--- config.mk ---
export PLATFORM = asap7
export DESIGN_NAME = hdlc_rx_deframer
export DESIGN_NICKNAME = d
export VERILOG_FILES = /design/src/rtl/hdlc_rx_deframer.sv
export SDC_FILE = /design/constraint.sdc
export NUM_CORES = 1
export LEC_CHECK = 0
export ABC_AREA = 1
export BUFFER_PORTS_ARGS = -buffer_cell BUFx2_ASAP7_75t_R
export CAP_MARGIN = 20
export CORE_MARGIN = 1
export CORE_UTILIZATION = 45
export CORNER = TC
export CTS_CLUSTER_DIAMETER = 30
export DETAILED_ROUTE_END_ITERATION = 7
export HOLD_SLACK_MARGIN = 15.0
export MAX_ROUTING_LAYER = M5
export SYNTH_ARGS = -nofsm -noshare
export SYNTH_HDL_FRONTEND = slang
export SYNTH_SLANG_ARGS = --single-unit
--- constraint.sdc ---
# times in ps, capacitances in fF
create_clock -name Clk -period 340 [get_ports Clk]
set_input_delay 68 -clock Clk [delete_from_list [all_inputs] [get_ports Clk]]
set_output_delay 68 -clock Clk [all_outputs]
set_load 2 [all_outputs]
--- src/rtl/hdlc_rx_deframer.sv ---
// HDLC receive deframer: flag/abort detection, zero deletion and LSB-first byte assembly.
// Abort detection is compiled in only when HDLC_RX_ABORT_DETECT_EN is defined.
module hdlc_rx_deframer #(
   parameter int unsigned ABORT_ONES = 7
) (
   input  logic       Clk,
   input  logic       Rst,
   input  logic       RxEN,
   input  logic       Rx,
   output logic       Rx_FlagDetect,
   output logic       Rx_ValidFrame,
   output logic       Rx_AbortSignal,
   output logic [7:0] Rx_Data,
   output logic       Rx_DataValid,
   output logic       Rx_EndOfFrame,
   output logic       Rx_FrameError,
   output logic [1:0] RxState
);

   // Downstream has no ready: every strobe is valid for exactly one Clk cycle and must be taken then.
   typedef enum logic [1:0] {HUNT = 2'd0, OPEN = 2'd1, DATA = 2'd2} stateT;
   localparam logic [3:0] ABORT_CNT = 4'(ABORT_ONES);

   stateT      state, stateNext;
   logic [3:0] onesCnt, onesNext, fill;
   logic [7:0] delayLine, shiftReg;
   logic [2:0] bitCnt, bitCntAfter;
   logic       isFlag, isStuff, isAbort, accept, exitValid, exitBit, dataBit, byteDone, inFrame;
   logic       flagNext, abortNext, eofNext, errNext;

   assign onesNext = Rx ? ((onesCnt == ABORT_CNT) ? onesCnt : onesCnt + 4'd1) : 4'd0;
   assign isFlag   = RxEN && !Rx && (onesCnt == 4'd6);
   assign isStuff  = RxEN && !Rx && (onesCnt == 4'd5);
`ifdef HDLC_RX_ABORT_DETECT_EN
   assign isAbort  = RxEN && Rx && (onesCnt == ABORT_CNT - 4'd1);
`else
   assign isAbort  = 1'b0;
`endif
   assign accept   = RxEN && !isStuff && !isFlag && !isAbort;
   // The flag's closing 0 still pushes the oldest data bit out before the flush.
   assign exitValid   = (accept || isFlag) && (fill == 4'd8);
   assign exitBit     = delayLine[7];
   assign dataBit     = exitValid && (state != HUNT);
   assign byteDone    = dataBit && (bitCnt == 3'd7);
   assign bitCntAfter = dataBit ? bitCnt + 3'd1 : bitCnt;
   assign inFrame     = (state == DATA) || dataBit;
   assign RxState     = state;

   always_ff @(posedge Clk or negedge Rst) begin
      if (!Rst) state <= HUNT;
      else      state <= stateNext;
   end

   always_comb begin
      stateNext = state;
      if (isAbort)                         stateNext = HUNT;
      else if (isFlag)                     stateNext = OPEN;
      else if (dataBit && (state == OPEN)) stateNext = DATA;
   end

   always_comb begin
      flagNext  = isFlag;
      abortNext = isAbort && (state == DATA);
      eofNext   = isFlag && inFrame && (bitCntAfter == 3'd0);
      errNext   = isFlag && inFrame && (bitCntAfter != 3'd0);
   end

   always_ff @(posedge Clk or negedge Rst) begin
      if (!Rst) begin
         onesCnt        <= 4'd0;
         fill           <= 4'd0;
         delayLine      <= 8'h00;
         shiftReg       <= 8'h00;
         bitCnt         <= 3'd0;
         Rx_Data        <= 8'h00;
         Rx_DataValid   <= 1'b0;
         Rx_FlagDetect  <= 1'b0;
         Rx_AbortSignal <= 1'b0;
         Rx_EndOfFrame  <= 1'b0;
         Rx_FrameError  <= 1'b0;
         Rx_ValidFrame  <= 1'b0;
      end else begin
         Rx_DataValid   <= byteDone;
         Rx_FlagDetect  <= flagNext;
         Rx_AbortSignal <= abortNext;
         Rx_EndOfFrame  <= eofNext;
         Rx_FrameError  <= errNext;
         Rx_ValidFrame  <= (stateNext == DATA);
         if (RxEN) begin
            onesCnt <= onesNext;
            if (isAbort || isFlag) begin
               fill      <= 4'd0;
               delayLine <= 8'h00;
            end else if (accept) begin
               delayLine <= {delayLine[6:0], Rx};
               fill      <= (fill == 4'd8) ? fill : fill + 4'd1;
            end
            if (dataBit) shiftReg <= {exitBit, shiftReg[7:1]};
            if (byteDone) Rx_Data <= {exitBit, shiftReg[7:1]};
            if (isAbort || isFlag) bitCnt <= 3'd0;
            else if (dataBit)      bitCnt <= bitCntAfter;
         end
      end
   end

endmodule
--- asap7_excerpts/config.mk ---
# Some lines of asap7/config.mk
# A value set with ?= is a default, which the design's own settings replace.
export DONT_USE_CELLS          = *x1p*_ASAP7* *xp*_ASAP7*
export DONT_USE_CELLS          += SDF* ICG*
export IO_PLACER_H             ?= M4
export IO_PLACER_V             ?= M5
export MIN_ROUTING_LAYER       ?= M2
export MIN_CLK_ROUTING_LAYER   ?= M4
export MAX_ROUTING_LAYER       ?= M7
--- asap7_excerpts/tech.lef ---
# Some lines of asap7/lef/asap7_tech_1x_201209.lef
LAYER M1
  TYPE ROUTING ;
  DIRECTION VERTICAL ;
  PITCH 0.036 ;
  WIDTH 0.018 ;
END M1
LAYER M2
  TYPE ROUTING ;
  DIRECTION HORIZONTAL ;
  WIDTH 0.018 ;
  PITCH 0.045 0.036 ;
END M2
LAYER M3
  TYPE ROUTING ;
  DIRECTION VERTICAL ;
  PITCH 0.036 ;
  WIDTH 0.018 ;
END M3
LAYER M4
  TYPE ROUTING ;
  DIRECTION HORIZONTAL ;
  PITCH 0.048 ;
  WIDTH 0.024 ;
END M4
LAYER M5
  TYPE ROUTING ;
  DIRECTION VERTICAL ;
  PITCH 0.048 ;
  WIDTH 0.024 ;
END M5
LAYER M6
  TYPE ROUTING ;
  DIRECTION HORIZONTAL ;
  PITCH 0.064 ;
  WIDTH 0.032 ;
END M6
LAYER M7
  TYPE ROUTING ;
  DIRECTION VERTICAL ;
  PITCH 0.064 ;
  WIDTH 0.032 ;
  TYPE ROUTING ;
  DIRECTION VERTICAL ;
END M7
# Some lines of asap7/lef/asap7sc7p5t_28_R_1x_220121a.lef
SITE asap7sc7p5t
  CLASS CORE ;
  SIZE 0.054 BY 0.270 ;
END asap7sc7p5t
--- asap7_excerpts/setRC.tcl ---
# Some lines of asap7/setRC.tcl
# Resistance in kohm and capacitance in fF, per um of wire. Final timing uses extracted values instead.
set_layer_rc -layer M2 -resistance 4.62311E-02 -capacitance 1.84542E-01
set_layer_rc -layer M3 -resistance 3.63251E-02 -capacitance 1.53955E-01
set_layer_rc -layer M4 -resistance 2.03083E-02 -capacitance 1.89434E-01
set_layer_rc -layer M5 -resistance 1.93005E-02 -capacitance 1.71593E-01
set_layer_rc -layer M6 -resistance 1.18619E-02 -capacitance 1.76146E-01
set_layer_rc -layer M7 -resistance 1.25311E-02 -capacitance 1.47030E-01
set_wire_rc -signal -resistance 3.23151E-02 -capacitance 1.73323E-01
set_wire_rc -clock -resistance 5.13971E-02 -capacitance 1.44549E-01
--- asap7_excerpts/cells.lib ---
/* An excerpt, not the whole library; the values are those that the flow read. It holds, for a
   selection of cell families, the type with the most total area after synthesis of the first run.
   It also covers part of the worst setup path after layout of the first run. Some of that path's
   arcs have their delay table, with only the index points near the path's slews and loads. All
   files have the units and conditions of the first. Everything else is left out. */
/* asap7/lib/NLDM/asap7sc7p5t_AO_RVT_TT_nldm_211120.lib.gz */
library (asap7sc7p5t_AO_RVT_TT_nldm_211120) {
  delay_model : table_lookup;
  capacitive_load_unit (1,ff);
  leakage_power_unit : "1pW";
  time_unit : "1ps";
  voltage_unit : "1V";
  nom_temperature : 25;
  nom_voltage : 0.7;
  operating_conditions (PVT_0P7V_25C) {
    process : 1;
    temperature : 25;
    voltage : 0.7;
  }
  lu_table_template (delay_template_7x7_x1) {
    variable_1 : input_net_transition;
    variable_2 : total_output_net_capacitance;
  }
  cell (AO21x1_ASAP7_75t_R) {
    area : 0.08748;
    leakage_power () {
      value : 121.333;
    }
    pin (Y) {
      direction : output;
      function : "(A1 * A2) + (B)";
      timing () {
        related_pin : "A1";
        timing_sense : positive_unate;
        timing_type : combinational;
        cell_fall (delay_template_7x7_x1) {
          index_1 ("20, 40, 80");
          index_2 ("1.44, 2.88");
          values ( \
            "27.4572, 32.7291", \
            "33.0527, 38.3962", \
            "40.6912, 46.1233" \
          );
        }
      }
    }
    pin (A1) {
      direction : input;
      capacitance : 0.556025;
    }
    pin (A2) {
      direction : input;
      capacitance : 0.57002;
    }
    pin (B) {
      direction : input;
      capacitance : 0.570737;
    }
  }
}
/* asap7/lib/NLDM/asap7sc7p5t_INVBUF_RVT_TT_nldm_220122.lib.gz */
library (asap7sc7p5t_INVBUF_RVT_TT_nldm_211120) {
  lu_table_template (delay_template_7x7_x1) {
    variable_1 : input_net_transition;
    variable_2 : total_output_net_capacitance;
  }
  cell (INVx1_ASAP7_75t_R) {
    area : 0.04374;
    leakage_power () {
      value : 51.1588;
    }
    pin (Y) {
      direction : output;
      function : "!A";
    }
    pin (A) {
      direction : input;
      capacitance : 0.619928;
    }
  }
  cell (INVx2_ASAP7_75t_R) {
    area : 0.05832;
    pin (Y) {
      direction : output;
      function : "!A";
      timing () {
        related_pin : "A";
        timing_sense : negative_unate;
        timing_type : combinational;
        cell_fall (delay_template_7x7_x1) {
          index_1 ("20, 40, 80");
          index_2 ("2.88, 5.76, 11.52");
          values ( \
            "12.9774, 18.1067, 27.4291", \
            "17.2747, 24.2315, 34.7631", \
            "22.9061, 32.6405, 46.77" \
          );
        }
      }
    }
    pin (A) {
      direction : input;
      capacitance : 1.19281;
    }
  }
  cell (INVx3_ASAP7_75t_R) {
    area : 0.0729;
    pin (Y) {
      direction : output;
      function : "!A";
      timing () {
        related_pin : "A";
        timing_sense : negative_unate;
        timing_type : combinational;
        cell_fall (delay_template_7x7_x1) {
          index_1 ("10, 20, 40, 80");
          index_2 ("2.88, 5.76, 11.52");
          values ( \
            "8.34563, 11.4836, 17.7814", \
            "10.9878, 14.9703, 21.4408", \
            "14.5221, 19.9901, 28.1584", \
            "19.1248, 26.7309, 38.0251" \
          );
        }
      }
    }
    pin (A) {
      direction : input;
      capacitance : 1.76686;
    }
  }
}
/* asap7/lib/NLDM/asap7sc7p5t_SEQ_RVT_TT_nldm_220123.lib */
library (asap7sc7p5t_SEQ_RVT_TT_nldm_220123) {
  lu_table_template (delay_template_7x7) {
    variable_1 : input_net_transition;
    variable_2 : total_output_net_capacitance;
  }
  cell (DFFASRHQNx1_ASAP7_75t_R) {
    area : 0.37908;
    leakage_power () {
      value : 288.555;
    }
    pin (QN) {
      direction : output;
      function : "IQN";
      timing () {
        related_pin : "CLK";
        timing_sense : non_unate;
        timing_type : rising_edge;
        cell_fall (delay_template_7x7) {
          index_1 ("20, 40, 80");
          index_2 ("2.88, 5.76");
          values ( \
            "72.3062, 85.7377", \
            "77.9739, 91.4094", \
            "86.1947, 99.6339" \
          );
        }
      }
    }
    pin (CLK) {
      direction : input;
      capacitance : 0.462899;
    }
    pin (D) {
      direction : input;
      capacitance : 0.561679;
    }
    pin (RESETN) {
      direction : input;
      capacitance : 0.73979;
    }
    pin (SETN) {
      direction : input;
      capacitance : 1.07945;
    }
    ff (IQN,IQNN) {
      clear : "!SETN";
      clocked_on : "CLK";
      next_state : "!D";
      preset : "!RESETN";
    }
  }
}
/* asap7/lib/NLDM/asap7sc7p5t_SIMPLE_RVT_TT_nldm_211120.lib.gz */
library (asap7sc7p5t_SIMPLE_RVT_TT_nldm_211120) {
  lu_table_template (delay_template_7x7_x1) {
    variable_1 : input_net_transition;
    variable_2 : total_output_net_capacitance;
  }
  cell (NAND2x2_ASAP7_75t_R) {
    area : 0.1458;
    pin (Y) {
      direction : output;
      function : "(!A) + (!B)";
      timing () {
        related_pin : "B";
        timing_sense : negative_unate;
        timing_type : combinational;
        cell_rise (delay_template_7x7_x1) {
          index_1 ("10, 20");
          index_2 ("1.44, 2.88, 5.76");
          values ( \
            "10.295, 13.3457, 19.2224", \
            "13.4508, 16.9193, 22.8014" \
          );
        }
      }
    }
    pin (A) {
      direction : input;
      capacitance : 1.92205;
    }
    pin (B) {
      direction : input;
      capacitance : 2.03952;
    }
  }
  cell (NOR2x1_ASAP7_75t_R) {
    area : 0.08748;
    leakage_power () {
      value : 82.0628;
    }
    pin (Y) {
      direction : output;
      function : "(!A * !B)";
    }
    pin (A) {
      direction : input;
      capacitance : 1.00136;
    }
    pin (B) {
      direction : input;
      capacitance : 1.01718;
    }
  }
  cell (NOR2x2_ASAP7_75t_R) {
    area : 0.1458;
    pin (Y) {
      direction : output;
      function : "(!A * !B)";
      timing () {
        related_pin : "A";
        timing_sense : negative_unate;
        timing_type : combinational;
        cell_fall (delay_template_7x7_x1) {
          index_1 ("20, 40, 80");
          index_2 ("1.44, 2.88, 5.76");
          values ( \
            "13.5865, 16.426, 21.2654", \
            "18.053, 21.9103, 27.9938", \
            "24.284, 29.2631, 37.7358" \
          );
        }
      }
    }
    pin (A) {
      direction : input;
      capacitance : 1.93079;
    }
    pin (B) {
      direction : input;
      capacitance : 2.05083;
    }
  }
}
Cells and area after synthesis of the first run, for the excerpt's cell types
{ "synth_cells_by_type": {"columns": ["cell_type", "count", "area_um2"], "rows": [
  ["DFFASRHQNx1", 41, 15.542],
  ["AO21x1", 22, 1.925],
  ["NOR2x1", 19, 1.662],
  ["INVx1", 36, 1.575],
  ["NAND2x2", 8, 1.166],
  ["NOR2x2", 3, 0.437],
  ["INVx2", 7, 0.408],
  ["INVx3", 2, 0.146],
  ["types not in the excerpt (19)", 73, 7.961],
  ["all cells", 211, 30.822]
]} }

Worst setup path after layout of the first run, arc by arc
With extracted wires. A load is pins plus wire; the timer also models wire resistance, so a delay can differ from the table's value at that load.
{ "layout_launch": {"path_type": "flip-flop to flip-flop", "launch_clk_at_ps": 52.4} }
{ "layout_arcs": {"columns": ["cell_type", "pins", "edge_in_out", "wire_delay_in_ps", "in_slew_ps", "fanout", "load_cap_fF", "cell_delay_ps", "t_out_ps"], "rows": [
  ["DFFASRHQNx1", "CLK -> QN", "rise -> fall", 0.0, 35.2, 4, 4.54, 84.1, 136.5],
  ["NAND2x2", "A -> Y", "fall -> rise", 0.3, 51.4, 2, 2.62, 27.1, 163.9],
  ["NOR2x2", "A -> Y", "rise -> fall", 0.3, 27.6, 2, 2.87, 18.4, 182.6],
  ["NAND2x2", "B -> Y", "fall -> rise", 0.2, 18.8, 5, 5.61, 21.8, 204.7],
  ["INVx3", "A -> Y", "rise -> fall", 0.6, 33.4, 3, 4.33, 15.7, 221.0],
  ["NAND2x2", "A -> Y", "fall -> rise", 0.3, 18.6, 11, 10.38, 32.9, 254.2],
  ["INVx2", "A -> Y", "rise -> fall", 0.3, 54.4, 8, 6.46, 28.5, 283.0],
  ["AO21x1", "A1 -> Y", "fall -> fall", 0.6, 34.3, 2, 2.18, 34.1, 317.7],
  ["NAND2x1", "B -> Y", "fall -> rise", 0.2, 20.6, 1, 0.65, 13.1, 331.0]
]} }
{ "layout_capture": {"arrival_ps": 331.0, "required_ps": 375.9, "setup_slack_ps": 44.9} }

==> results.toml, run 1 <==
[drt]
wl_m4_um = 19
drc = 0
dr.first_iter.drc_count = 16
first_pass_iters = 2
vias = 1748
wl_m3_um = 204
routedWlPerCell_um = 1.22
final_antenna_net_count = 0
drt-total-wl_um = 407
drt-m2-wl_um = 173
viasPerCell = 5.25

[grt]
grt_start_max_net_pins = 42
grt_pass1_vias = 1645
grt_pass1_wl_um = 717
overflow = 0
grtUsageTotal_pct = 6.62

[setup_path]
cp_slowest_cell = "DFFASRHQNx1"
crit_family = "simple AND/OR/NAND/NOR gates"
critical-path-max-stage-delay_ps = 84
rrSetupSlack_ps = 45
cpMostUsedCell = "NAND2x2"
crit_path_start_kind = "register"
crit_chain = "NAND2x2, NOR2x2, NAND2x2, INVx3, NAND2x2, INVx2, AO21x1, NAND2x1"
cp.arrival_ps = 331
required_ps = 376
path_max_fanout = 11
worstSetupEndpointType = "register"
path_buf_inv = 2
critical_path_class = "register to register"

[cells_and_area]
area_growth_pct = 16.0
seq_area_um2 = 15.5
stdcell_area_um2 = 35.8
final_nets = 276
fillCellCount = 375
antenna_cells = 0
multi_input_comb_area_um2 = 11.9
final_core_util_pct = 53.8
final_layout_size_suffix_gt1_share_pct = 23.4

[timing]
slew_headroom_pct = 44.5
report.final.slew_viol_count = 0
finalHoldViolations = 0
period_needed_ps = 295
clock_skew_ps = 4.94
finalCritPeriodShare_pct = 86.8
tightest_slew_ps = 178
setup_ws_ps = 44.9
fmax_ghz = 3.39
fin_tns_setup_ps = 0
grt_setup_unrepaired = "no"
setup_viol_count_final = 0

[clock_network]
numCtsBuffers = 5
clock_latency_ps = 53
cts_max_level = 2
cts_hold_buffers = 0
clock_sinks = 41
cts-root-buf = "BUFx2"
cts_tree = "built"
cts.clk_slew.worst_paths_ps = 36
cts_resized = 0
postCtsSetupBuffers = 0
cts_buffer_depth = 2

[yosys]
synth-async-reset-ratio_pct = 100
synth-main-ff-cell = "DFFASRHQNx1"
synth_most_common_cell = "DFFASRHQNx1"
ys_types = 27
avgSynthCellArea_um2 = 0.146
ys_top_cells_by_count = "DFFASRHQNx1, INVx1, AO21x1, NOR2x1, NAND2x1"
synth.area.top_cells = "DFFASRHQNx1, AO21x1, NOR2x1"
synth.top_cell.area_share_pct = 50.4
yosys_register_bits = 41
yosys.area.top_type = "DFFASRHQNx1"
synth_cells = 211
ys_seq_area_share_pct = 50.4
ys.warnings.count = 1
synth_area_um2 = 30.8

[min_path]
hold_path.class = "input pin to register"

[job]
max_cap_violations = 0

[die]
rows = 30
die_w_um = 10.3
io_pins = 20
coreArea_um2 = 66.5
initial_core_util_pct = 46.4
die-height_um = 10.3
design.die.area_um2 = 106

[placed_design]
place_area_um2 = 34.8
port_buffers = 18
dp_hpwl_um = 310
gp_congestion = 0.541
dp_slack_ps = 45.7

[power_and_ir_drop]
power_uw = 538
cellLeakagePower_nw = 21.3
ir_drop_mv = 2.77
cellPowerDensity_nw_per_um2 = 15100

[status]
outcome = "complete, no violations"
state kept, by name, summed over array words and instances, names as in the netlist:
signal         flops
Rx_FrameError      1
shiftReg           7
onesCnt            4
bitCnt             3
Rx_FlagDetect      1
RxState            2
Rx_ValidFrame      1
fill               4
Rx_Data            8
Rx_DataValid       1
delayLine          8
Rx_EndOfFrame      1
where the power goes:
part,total [mW],switching (mW),leakage (nW),internal (mW)
Clock,0.0916,0.0447,1.13,0.0469
Combinational,0.212,0.115,13.4,0.0973
Sequential,0.235,0.0425,6.85,0.193
through the flow:
stage                     hold slack [ps]  instances
after detailed placement             56.4        325
after global routing                 28.8        333
final                                31.7        333
after floorplan                      46.8        251
after global placement               55.8        325
after CTS                            29.1        333
cells in the final DEF, fill, tap and decap left out, types with 2 or more instances in the layout:
master	instances
DFFASRHQNx1	41
TIEHIx1	41
INVx1	36
BUFx2	23
AO21x1	22
NOR2x1	19
NAND2x1	14
OAI21x1	12
NAND2x2	8
AOI21x1	8
INVx2	7
AND3x1	7
OA21x2	5
OR3x1	4
BUFx3	4
NOR2x2	3
AND2x4	3
AND2x2	3
INVx3	2
NOR3x1	2
BUFx8	2
kinds of logic (layout without fill, tap and decap cells):
| logic type | Yosys count | after routing | synth area share [%] |
|---|---|---|---|
| other | 2 | 42 | 0.284 |
| DFF | 41 | 41 | 50.4 |
| xor gates and xnor gates | 2 | 2 | 1.04 |
| AOI/OAI and AO/OA | 48 | 48 | 15.8 |
| and+or+nand+nor | 65 | 65 | 21.9 |
| buffers and inverters | 53 | 75 | 10.6 |
layer usage:
layer / vias to the layer above / global-route usage (%) / share of wire (%)
M7: - / - / 0
M6: 0 / - / 0
M5: 0 / 1.40 / 2.2
M4: 16 / 1.53 / 4.7
M3: 45 / 9.95 / 50
M2: 966 / 12.0 / 43
M1: 721 / - / -
area by class of cell:
class | count | share of cell area [%]
repair buffers | 22 | 4.65
inverters | 45 | 5.95
clock buffers | 8 | 2.57
well taps | 60 | 4.89
flip-flops and latches | 41 | 43.5
tie cells | 42 | 5.14
multi-input cells | 115 | 33.3
path summary, 6_finish.rpt:
kind / start / end / cells past startpoint
setup / recovery: fill[0] / RxState[0] / 8
hold / removal: RxEN / onesCnt[3] / 2
setup reg to reg: fill[0] / RxState[0] / 8
hold reg to reg: shiftReg[6] / Rx_Data[5] / 1
max in group asynchronous: Rst / shiftReg[6] / 1
min in group asynchronous: Rst / fill[2] / 1
No activity file was read; power rests on OpenSTA's default activity.
==> run 2: changes to the inputs <==
- ABC_AREA: 1 -> default
- PLACE_DENSITY: default -> 0.69
- REMOVE_ABC_BUFFERS: default -> 1
==> results.toml, run 2 <==
[die]
die_w_um = 10.1
io_pins = 20
coreArea_um2 = 63.4
initial_core_util_pct = 47.1
die-height_um = 10.1
rows = 29
design.die.area_um2 = 103

[min_path]
min_to = "onesCnt[2]"
hold_path.class = "input pin to register"
holdPathStages = 3
worstHoldStart = "Rx"

[cells_and_area]
mostFrequentLayoutCells = "DFFASRHQNx1, TIEHIx1, INVx1, AOI21x1, BUFx2"
area_growth_pct = 16.6
instances_no_fill = 314
final_nets = 259
final_layout_size_suffix_gt1_share_pct = 25.0
reg_top3 = "Rx_Data (8), delayLine (8), shiftReg (7)"
antenna_cells = 0

[grt]
grt_start_max_net_pins = 42
grt_pass1_vias = 1838
overflow = 0
grt_pass1_wl_um = 799
grtUsageTotal_pct = 7.88

[drt]
drt-total-wl_um = 469
first_pass_iters = 3
drc = 0
vias = 1971
routedWlPerCell_um = 1.49
dr.first_iter.drc_count = 27
final_antenna_net_count = 0
viasPerCell = 6.28

[timing]
report.final.slew_viol_count = 0
fin_tns_setup_ps = 0
finalCritPeriodShare_pct = 91.4
setup_ws_ps = 29.3
finalHoldViolations = 0
slew_headroom_pct = 41.1
fmax_ghz = 3.22
period_needed_ps = 311
tightest_slew_ps = 189
grt_setup_unrepaired = "no"
clock_skew_ps = 5.10
setup_viol_count_final = 0

[setup_path]
worstReg2RegStart = "RxState[0]"
critical_path_class = "register to register"
critical-path-max-stage-delay_ps = 83
crit_family = "simple AND/OR/NAND/NOR gates"
crit_path_start_kind = "register"
cpMostUsedCell = "OR5x1"
required_ps = 379
cp_slowest_cell = "DFFASRHQNx1"
reg2reg_to = "Rx_EndOfFrame"
path_max_fanout = 10
path_buf_inv = 2
rrSetupSlack_ps = 29
reg2regPathDepth = 6
worstSetupEndpointType = "register"
crit_chain = "AND2x2, OR5x1, OR5x1, BUFx3, INVx8, OA21x2"
cp.arrival_ps = 350

[clock_network]
cts_max_level = 2
cts_resized = 0
cts_buffer_depth = 2
clock_latency_ps = 54
cts_hold_buffers = 0
cts_tree = "built"
cts-root-buf = "BUFx2"
postCtsSetupBuffers = 0
cts.clk_slew.worst_paths_ps = 38
numCtsBuffers = 5
clock_sinks = 41

[power_and_ir_drop]
cellLeakagePower_nw = 24.8
cellPowerDensity_nw_per_um2 = 11100
ir_drop_mv = 2.25

[yosys]
ys.warnings.count = 1
synth.area.top_cells = "DFFASRHQNx1, AOI21x1, OA211x2"
ys_seq_area_share_pct = 52.1
synth-async-reset-ratio_pct = 100
ys_types = 27
yosys_register_bits = 41
avgSynthCellArea_um2 = 0.152
ys_top_cells_by_count = "DFFASRHQNx1, AOI21x1, INVx1, AND3x1, OA211x2"
synth.top_cell.area_share_pct = 52.1
synth_cells = 196
synth_most_common_cell = "DFFASRHQNx1"
synth_area_um2 = 29.8
yosys.area.top_type = "DFFASRHQNx1"
synth-main-ff-cell = "DFFASRHQNx1"

[placed_design]
dp_slack_ps = 37.0
dp_hpwl_um = 343
place_inst = 306
gp_congestion = 0.551
port_buffers = 18

[job]
max_cap_violations = 0

[status]
outcome = "complete, no violations"
run 2: worst register-to-register path, delay by kind of cell, from the launching register on:
| kind | cells | stage delay (ps) |
|---|---|---|
| flops | 1 | 83 |
| compound gates | 1 | 21 |
| buf+inv | 2 | 46 |
| simple gates | 3 | 147 |
run 2: worst max-delay path by stage:
stage,from,endpoint,cells after the start
2_1_floorplan,onesCnt[3],fill[0],4
3_3_place_gp,RxState[0],Rx_EndOfFrame,6
3_5_place_dp,RxState[0],Rx_EndOfFrame,6
4_1_cts,RxState[0],Rx_EndOfFrame,6
5_1_grt,RxState[0],Rx_EndOfFrame,6
6_report,RxState[0],Rx_EndOfFrame,6
run 2: through the flow:
stage                     util [%]  power [mW]  hold slack [ps]  cell area [µm²]
after floorplan                  -       0.290             46.8             30.5
after global placement        53.7       0.312             56.4             34.1
after detailed placement      53.7       0.314             57.1             34.1
after CTS                     54.9       0.388             32.5             34.8
after global routing          54.9       0.401             31.5             34.8
final                         54.9       0.387             33.2             34.8
run 2: kinds of logic (layout without fill, tap and decap cells):
family                 Yosys count  in the layout  synth area share (%)
buffers and inverters           41             61                  8.35
other                            2             42                 0.293
and+or+nand+nor                 55             55                  17.9
DFF                             41             41                  52.1
AOI/OAI and AO/OA               57             57                  21.3
run 2: layer usage:
layer / vias to the layer above / GRT usage, % / wire length (µm)
M7: - / - / 0
M6: 0 / - / 0
M5: 0 / 1.61 / 8
M4: 13 / 2.15 / 37
M3: 84 / 12.3 / 246
M2: 1119 / 13.4 / 176
M1: 755 / - / -
run 2: layout make-up:
| class | count | area, µm² |
|---|---|---|
| clock buffers | 6 | 0.569 |
| flip-flops and latches | 41 | 15.5 |
| clock inverters | 2 | 0.146 |
| well taps | 58 | 1.69 |
| repair buffers | 25 | 1.92 |
| multi-input cells | 112 | 11.7 |
| fillers | 369 | 28.6 |
| inverters | 28 | 1.37 |
| tie cells | 42 | 1.84 |
run 2: power by group:
part | internal, mW | switching [mW]
clock | 0.0298 | 0.0474
combinational | 0.0505 | 0.0552
sequential | 0.164 | 0.0399
